<file path="config.mk">
export PLATFORM = ihp-sg13g2
export DESIGN_NAME = conv_sequencer
export DESIGN_NICKNAME = d
export VERILOG_FILES = /design/src/rtl/conv_sequencer.sv
export SDC_FILE = /design/constraint.sdc
export NUM_CORES = 1
export LEC_CHECK = 0
export ABC_AREA = 1
export BUFFER_PORTS_ARGS = -buffer_cell sg13g2_buf_4
export CORE_UTILIZATION = 52
export CTS_CLUSTER_SIZE = 6
export DETAILED_ROUTE_END_ITERATION = 10
export PLACE_DENSITY = 0.78
export RECOVER_POWER = 100
export SLEW_MARGIN = 20
export SYNTH_ARGS = -nofsm -noshare
export SYNTH_HDL_FRONTEND = slang
export SYNTH_SLANG_ARGS = --single-unit
</file>
<file path="constraint.sdc">
create_clock -name clk -period 1.85 [get_ports clk]
set_clock_uncertainty 0.2 [all_clocks]
set_input_delay 0.4625 -clock clk [delete_from_list [all_inputs] [get_ports clk]]
set_output_delay 0.4625 -clock clk [all_outputs]
set_load 0.02 [all_outputs]
</file>
<file path="src/rtl/conv_sequencer.sv">
// conv_sequencer: central scheduler for the P-lane convolution datapath.
// Once a full input frame sits in the x buffer, it walks the filter taps
// for one batch of P outputs at a time. For each batch it drives the x/filter
// read addresses, the MAC accumulate enable and clear, and the result
// handshake towards the output buffer.
// Every output is a register. Most outputs are loaded from the next-state
// values, so they line up with the state they describe.
module conv_sequencer #(
   parameter int LENX  = 64,
   parameter int LENF  = 33,
   parameter int P     = 2,
   parameter int ADDRX = 6,
   parameter int ADDRF = 6
) (
   input  logic                 clk,
   input  logic                 reset,
   input  logic                 x_loaded,
   input  logic                 out_ready,
   output logic [P*ADDRX-1:0]   addr_x,
   output logic [ADDRF-1:0]     addr_f,
   output logic                 en_acc,
   output logic                 clr_acc,
   output logic                 res_valid,
   output logic [ADDRX-1:0]     res_base,
   output logic [P-1:0]         res_mask,
   output logic                 frame_done,
   output logic                 busy
);

   // Outputs produced by one frame.
   localparam int NOUT = LENX - LENF + 1;
   // Batch base counter is one bit wider than an x address so it never wraps.
   localparam int NW   = ADDRX + 1;
   // Working width for address sums: base + lane + tap cannot overflow this.
   localparam int SW   = ((ADDRX > ADDRF) ? ADDRX : ADDRF) + 2;

   typedef enum logic [2:0] {
      S_IDLE,
      S_ISSUE,
      S_DRAIN,
      S_WRITE,
      S_CLEAR,
      S_DONE
   } state_t;

   state_t             state_reg, state_next;
   logic [ADDRF-1:0]   k_reg, k_next;
   logic [NW-1:0]      n_reg, n_next;

   logic               last_batch;
   logic [P*ADDRX-1:0] addr_x_next;
   logic [P-1:0]       mask_next;

   // The batch just written is the last one once the next base would pass NOUT.
   assign last_batch = (SW'(n_reg) + SW'(P)) >= SW'(NOUT);

   // Per-lane read address and mask, computed from the counters being loaded.
   // Lanes past the end of the frame clamp to the last x sample. Those lanes
   // are masked off in the result, so the clamped data is never used.
   generate
      for (genvar gi = 0; gi < P; gi++) begin : gen_lane
         logic [SW-1:0] lane_base;
         logic [SW-1:0] lane_sum;

         assign lane_base = SW'(n_next) + SW'(gi);
         assign lane_sum  = lane_base + SW'(k_next);

         assign addr_x_next[gi*ADDRX +: ADDRX] =
            (lane_sum > SW'(LENX - 1)) ? ADDRX'(LENX - 1) : lane_sum[ADDRX-1:0];
         assign mask_next[gi] = lane_base < SW'(NOUT);
      end
   endgenerate

   // Next-state and counter logic.
   always_comb begin
      state_next = state_reg;
      k_next     = k_reg;
      n_next     = n_reg;
      case (state_reg)
         S_IDLE: begin
            if (x_loaded) begin
               n_next     = '0;
               k_next     = '0;
               state_next = S_ISSUE;
            end
         end
         S_ISSUE: begin
            if (k_reg == ADDRF'(LENF - 1)) begin
               state_next = S_DRAIN;
            end else begin
               k_next = k_reg + ADDRF'(1);
            end
         end
         S_DRAIN: begin
            state_next = S_WRITE;
         end
         S_WRITE: begin
            if (out_ready) begin
               if (last_batch) begin
                  state_next = S_DONE;
               end else begin
                  n_next     = n_reg + NW'(P);
                  k_next     = '0;
                  state_next = S_CLEAR;
               end
            end
         end
         S_CLEAR: begin
            state_next = S_ISSUE;
         end
         S_DONE: begin
            state_next = S_IDLE;
         end
         default: begin
            state_next = S_IDLE;
         end
      endcase
   end

   // State and counter registers.
   always_ff @(posedge clk) begin
      if (!reset) begin
         state_reg <= S_IDLE;
         k_reg     <= '0;
         n_reg     <= '0;
      end else begin
         state_reg <= state_next;
         k_reg     <= k_next;
         n_reg     <= n_next;
      end
   end

   // Read addresses advance only while issuing. They hold through DRAIN,
   // so the final tap's data is still addressed while it accumulates.
   always_ff @(posedge clk) begin
      if (!reset) begin
         addr_x <= '0;
         addr_f <= '0;
      end else if (state_next == S_ISSUE) begin
         addr_x <= addr_x_next;
         addr_f <= k_next;
      end
   end

   // Accumulator control. Enable trails ISSUE by one cycle to match the
   // buffer/ROM read latency. Clear is asserted in every state that sits
   // between batches.
   always_ff @(posedge clk) begin
      if (!reset) begin
         en_acc  <= 1'b0;
         clr_acc <= 1'b1;
      end else begin
         en_acc  <= (state_reg == S_ISSUE);
         clr_acc <= (state_next == S_IDLE) || (state_next == S_CLEAR) ||
                    (state_next == S_DONE);
      end
   end

   // Result handshake. Base and mask are captured on entry to WRITE and
   // hold until the next batch.
   always_ff @(posedge clk) begin
      if (!reset) begin
         res_valid <= 1'b0;
         res_base  <= '0;
         res_mask  <= '0;
      end else begin
         res_valid <= (state_next == S_WRITE);
         if ((state_next == S_WRITE) && (state_reg != S_WRITE)) begin
            res_base <= n_next[ADDRX-1:0];
            res_mask <= mask_next;
         end
      end
   end

   // Frame status: a single-cycle done pulse, and busy outside IDLE.
   always_ff @(posedge clk) begin
      if (!reset) begin
         frame_done <= 1'b0;
         busy       <= 1'b0;
      end else begin
         frame_done <= (state_next == S_DONE);
         busy       <= (state_next != S_IDLE);
      end
   end

endmodule

</file>
After elaboration in Yosys (flattened, before gate mapping)
Index checks and enable logic that the tools add are counted.
{ "op_classes": {"n_lt_le_gt_ge": 5, "addsub": 6, "n_eq_ne": 10, "mux": 16, "n_reduce_logical": 6} }
{ "op_table": {"columns": ["op", "count"], "rows": [
  ["6-bit 2-to-1 mux", 6],
  ["7-bit 2-to-1 mux", 3],
  ["6-bit one-hot mux with 3 select lines", 1],
  ["8-bit by 6-bit greater-than comparator with 1-bit output (second input constant)", 2],
  ["3-bit one-hot mux with 5 select lines", 1],
  ["7-bit one-hot mux with 2 select lines", 1],
  ["3-bit by 2-bit equality test with 1-bit output (second input constant)", 3],
  ["3-bit equality test (second input constant)", 3],
  ["3-bit 2-to-1 mux", 3],
  ["7-bit by 1-bit adder with 8-bit output (second input constant)", 1],
  ["7-bit by 2-bit adder with 8-bit output (second input constant)", 1],
  ["7-bit by 6-bit adder with 8-bit output", 1],
  ["8-bit by 6-bit adder with 8-bit output", 1],
  ["8-bit by 6-bit greater-or-equal comparator with 1-bit output (second input constant)", 1],
  ["8-bit by 6-bit less-than comparator with 1-bit output (second input constant)", 1],
  ["7-bit by 2-bit adder with 7-bit output (second input constant)", 1],
  ["7-bit by 6-bit less-than comparator with 1-bit output (second input constant)", 1],
  ["6-bit by 1-bit adder with 6-bit output (second input constant)", 1],
  ["3-bit by 1-bit equality test with 1-bit output (second input constant)", 2],
  ["6-bit equality test (second input constant)", 1],
  ["3-bit zero test", 2],
  ["3-bit by 2-bit != test with 1-bit output (second input constant)", 1],
  ["3-bit nonzero test", 1],
  ["1-bit logical OR", 2],
  ["2 further kinds", 2]
]} }
{ "totals": {"elab_cells": 55, "out_inout_bits": 31, "register_bits": 47, "in_bits": 4} }

Depth between registers and ports, before layout
{ "logic_depth": {"word_depth": 9, "mapped_depth": 18, "ltp_nobuf": 18} }

Least setup slack after synthesis
OpenSTA, ideal clock, no wires.
{ "synth_path": {"path_kind": "input to register", "startpoint": "in out_ready", "endpoint": "reg addr_x[10]", "setup_ns": 0.124, "t_required_ns": 1.526, "setup_slack_ns": -0.080, "t_arrival_ns": 1.606, "cell_stages": 16, "n_path_buf": 0, "path_cell_list": "nand3_1 > nor2_2 > nand2_2 > nand2b_2 > nand3_1 > nor2_2 > nand3_1 > inv_1 > nand2_2 > nand2_1 > nand2_2 > nand2_2 > nand2_2 > nand3_1 > nand2_2 > a21oi_1"} }
{ "synth_between": {"elab_chain_len": 6, "elab_cells_between_ends": 11, "cone_classes": "add/sub (2); order compare (1); eq/ne (1); mux (7)"} }
{ "synth_rtl": {"columns": ["element", "line_no", "rtl"], "rows": [
  ["from (decl)", "18", "input logic out_ready,"],
  ["7-bit 2-to-1 mux", "98", "if (out_ready) begin"],
  ["7-bit one-hot mux with 2 select lines", "79", "case (state_reg)"],
  ["7-bit by 1-bit adder with 8-bit output", "65", "assign lane_base = SW'(n_next) + SW'(gi);"],
  ["8-bit by 6-bit adder with 8-bit output", "66", "assign lane_sum = lane_base + SW'(k_next);"],
  ["8-bit by 6-bit greater-than comparator with 1-bit output", "69", "(lane_sum > SW'(LENX - 1)) ? ADDRX'(LENX - 1) : lane_sum[ADDRX-1:0];"],
  ["6-bit 2-to-1 mux", "69", null],
  ["to (signal assigned)", "140", "addr_x <= addr_x_next;"],
  ["to (decl)", "19", "output logic [P*ADDRX-1:0] addr_x,"]
]} }
Several ways; a longest one is shown, not always the timed one.
A chain may end at the register's enable or synchronous reset.

Worst setup path in the final report
{ "layout_path": {"startpoint": "in out_ready", "endpoint": "reg addr_x[9]"} }
Same word-level chain as after synthesis.

==> results.sh <==
export IMPL_post_synth_inst_count=307
export IMPL_synth_most_common_cell="dfrbpq_1"
export IMPL_finish_utilization_pct=71.8
export IMPL_grt_max_degree=9
export IMPL_synth_simple_gate_area_share_pct=27.5
export IMPL_timing_hold_worst_class="reg2reg"
export IMPL_synthMuxAreaShare_pct=0
export IMPL_metal4WireLength_um=530
export IMPL_ys_dominant_reg_cell="dfrbpq_1"
export IMPL_crit_required_ps=1750
export IMPL_cts_htree_levels=3
export IMPL_clkPwrFrac_pct=19.3
export IMPL_dr_pass1_iters=4
export IMPL_setup_total_negative_slack_ps=-1390
export IMPL_synth_comb_area_leader="simple AND/OR/NAND/NOR gates"
export IMPL_synth_area_leader_cell="dfrbpq_1"
export IMPL_antenna_cells=0
export IMPL_floorplan_die_width_um=128
export IMPL_route_final_wire_length_mm=9.38
export IMPL_largest_reg_flops=12
export IMPL_floorplan_die_height_um=128
export IMPL_portBuffers=34
export IMPL_run_status="finished with violations"
export IMPL_fin_crit_ps=2000
export IMPL_ys_seq_area_share_pct=51.5
export IMPL_achievable_frequency_mhz=500
export IMPL_drt_metal2_wl_mm=5.07
export IMPL_starting_density_pct=53.5
export IMPL_final_hold_viol_count=0
export IMPL_setup_worst_path_start_class="input pin"
export IMPL_die_area_um2=16300
export IMPL_clkSlewWorstSetupHoldPaths_ps=40
export IMPL_number_of_max_fanout_violations_in_the_final_report=0
export IMPL_net_switching_fraction_of_the_power_pct=17.3
export IMPL_tightestPinTransition_ps=242
export IMPL_clock_tree_root_cell="buf_4"
export IMPL_leakagePower_nw=174
export IMPL_ant_nets=0
export IMPL_antenna_violations_before_repair=0
export IMPL_groute_usage_overall_pct=8.33
export IMPL_most_numerous_cell_types_in_the_synthesized_netlist="dfrbpq_1, nand2_1, nor2_1, inv_1, a21oi_1"
export IMPL_setup_violations_final=12
export IMPL_tritoncts_num_sinks=47
export IMPL_clkLatencyLatePin_ps=230
export IMPL_synth_top_area_share_pct=51.5
export IMPL_xor_xnor_portion_of_the_synthesized_cell_area_pct=1.95
export IMPL_share_of_the_synthesized_area_in_compound_gates_ao_oa_aoi_oai_pct=13.0
export IMPL_pwr_share_seq_pct=71.0
export IMPL_grt_pass1_wl_mm=15.1
export IMPL_rsz0062_at_grt="yes"
export IMPL_nNetsFinal=495
export IMPL_finalMaxSlewViolations=0
export IMPL_syn_mean_instance_area_um2=14.6
export IMPL_highest_fanout_seen_on_the_critical_path=5
export IMPL_cts_made_buffers=9
export IMPL_synth_cell_types=26
export IMPL_area_growth_synth_to_final_pct=34.4
export IMPL_rows=24
export IMPL_power_per_cell_area_nw_per_um2=337
export IMPL_taps=0
export IMPL_synth_yosys_warnings=1
export IMPL_max_cap_violations=0
export IMPL_core_region_area_um2=8360
export IMPL_arrival_time_of_data_at_the_critical_path_endpoint_ps=1900
export IMPL_cts_tree="done"
export IMPL_synth_seq_cells=47
export IMPL_ctsHoldBuffers=0
export IMPL_detailroute_via_count=2612
export IMPL_timing_worst_setup_path_type="in2reg"
export IMPL_gpl_final_weighted_congestion=0.474
export IMPL_vdd_drop_max_v=0.00361
export IMPL_via_count_of_the_first_global_routing_pass=2537
export IMPL_synth_cell_area_um2=4470
export IMPL_violations="setup timing"
export IMPL_metal3_layer_wire_length_in_the_routed_design_mm=3.77
export IMPL_postLayoutSetupSlackWorst_ps=-148
export IMPL_synth_top_cells_by_area="dfrbpq_1, nand2_1, a21oi_1"
export IMPL_vias_per_cell=5.33
export IMPL_power_combinational_fraction_pct=9.6
export IMPL_cts_root_to_sink_buffers=2
export IMPL_max_slew_margin_pct=90.4
export IMPL_place_hpwl_mm=7.39
export IMPL_place_ws_ps=-358
export IMPL_detail_route_iter0_violations=170
export IMPL_totalPowerFinal_mw=2.02
export IMPL_fin_area_um2=6010
export IMPL_global_route_overflow_total=0
export IMPL_fin_crit_sh_pct=108
export IMPL_placedInstanceArea_um2=5900
export IMPL_wl_per_cell_um=19.1
export IMPL_drive_gt1_share_pct=12.0
export IMPL_io_pins=35
export IMPL_drt_drc_violations_left=0
export IMPL_netSwitchingPower_uw=351
export IMPL_worst_setup_path_end_kind="register"
export IMPL_total_internal_power_mw=1.67
-- timing repair --
item / CTS / global route
setup endpoints to repair: 11 / 17
pin swaps: 7 / 11
setup buffers: 12 / 5
gates resized for setup: 14 / 7
-- worst max-delay path: stages --
cell and delay, ps:
buf_4 70, nand3_1 100, nor2_2 110, nand3_1 160, inv_1 60, nand2b_1 70
nand2_2 60, nand3_1 130, buf_2 110, nand2_2 50, nand3_1 120, nand2_2 60
nand2_2 60, nand3_1 70, nand2_2 130, a21oi_2 90
-- cell families after synthesis --
family / after synthesis
buf+inv: 44
other cells: 1
compound gates: 64
flops: 47
xor+xnor: 6
simple gates: 145
-- area by class of cell --
type / count / area [µm²]
Inverter: 35 / 201
Fill cell: 422 / 2360
Timing Repair Buffer: 136 / 1030
Clock inverter: 1 / 5.44
Multi-Input combinational cell: 215 / 1990
Clock buffer: 9 / 131
Tie cell: 47 / 341
Sequential cell: 47 / 2300
-- cells in the final DEF, fill, tap and decap left out, types with 2 or more instances in the layout --
cell type	n
a21oi_1	24
a21oi_2	9
buf_1	127
buf_2	5
buf_4	12
dfrbpq_1	46
inv_1	32
inv_2	3
nand2_1	34
nand2_2	19
nand2b_1	6
nand2b_2	2
nand3_1	25
nand4_1	6
nor2_1	36
nor2_2	3
nor2b_1	3
nor3_1	3
o21ai_1	30
or2_1	2
tiehi	47
xnor2_1	3
xor2_1	3
-- stage by stage --
| stage | hold slack (ps) | std cells |
|---|---|---|
| 3_3_place_gp | 99.5 | 463 |
| 5_1_grt | 125 | 490 |
| 4_1_cts | 114 | 485 |
| 6_report | 106 | 490 |
| 2_1_floorplan | 142 | 353 |
| 3_5_place_dp | 101 | 463 |
-- metal layers --
layer / vias to the layer above / part of all wire, % / track usage, %
Metal1: 1360 / - / -
Metal2: 1131 / 54 / 21.7
Metal3: 119 / 40 / 12.5
Metal4: 2 / 5.7 / 0.206
Metal5: - / 0.064 / 0
-- path summary, 6_finish.rpt --
| check | slack (ps) | startpoint | cells past startpoint | endpoint |
|---|---|---|---|---|
| hold / removal | 110 | addr_f[0] | 2 | addr_f[0] |
| setup reg to reg | -120 | state_reg[2] | 16 | addr_x[9] |
| hold reg to reg | 110 | addr_f[0] | 2 | addr_f[0] |
| setup / recovery | -150 | out_ready | 16 | addr_x[9] |
-- power groups by stage --
| stage | clock, mW | combinational (mW) | sequential, mW |
|---|---|---|---|
| 4_1_cts | 0.408 | 0.214 | 1.44 |
| 5_1_grt | 0.450 | 0.219 | 1.44 |
| 3_3_place_gp | 0 | 0.202 | 1.46 |
| 3_5_place_dp | 0 | 0.207 | 1.46 |
| 6_report | 0.391 | 0.195 | 1.44 |
| 2_1_floorplan | 0 | 0.0889 | 1.48 |
No activity file was read; power rests on OpenSTA's default activity.
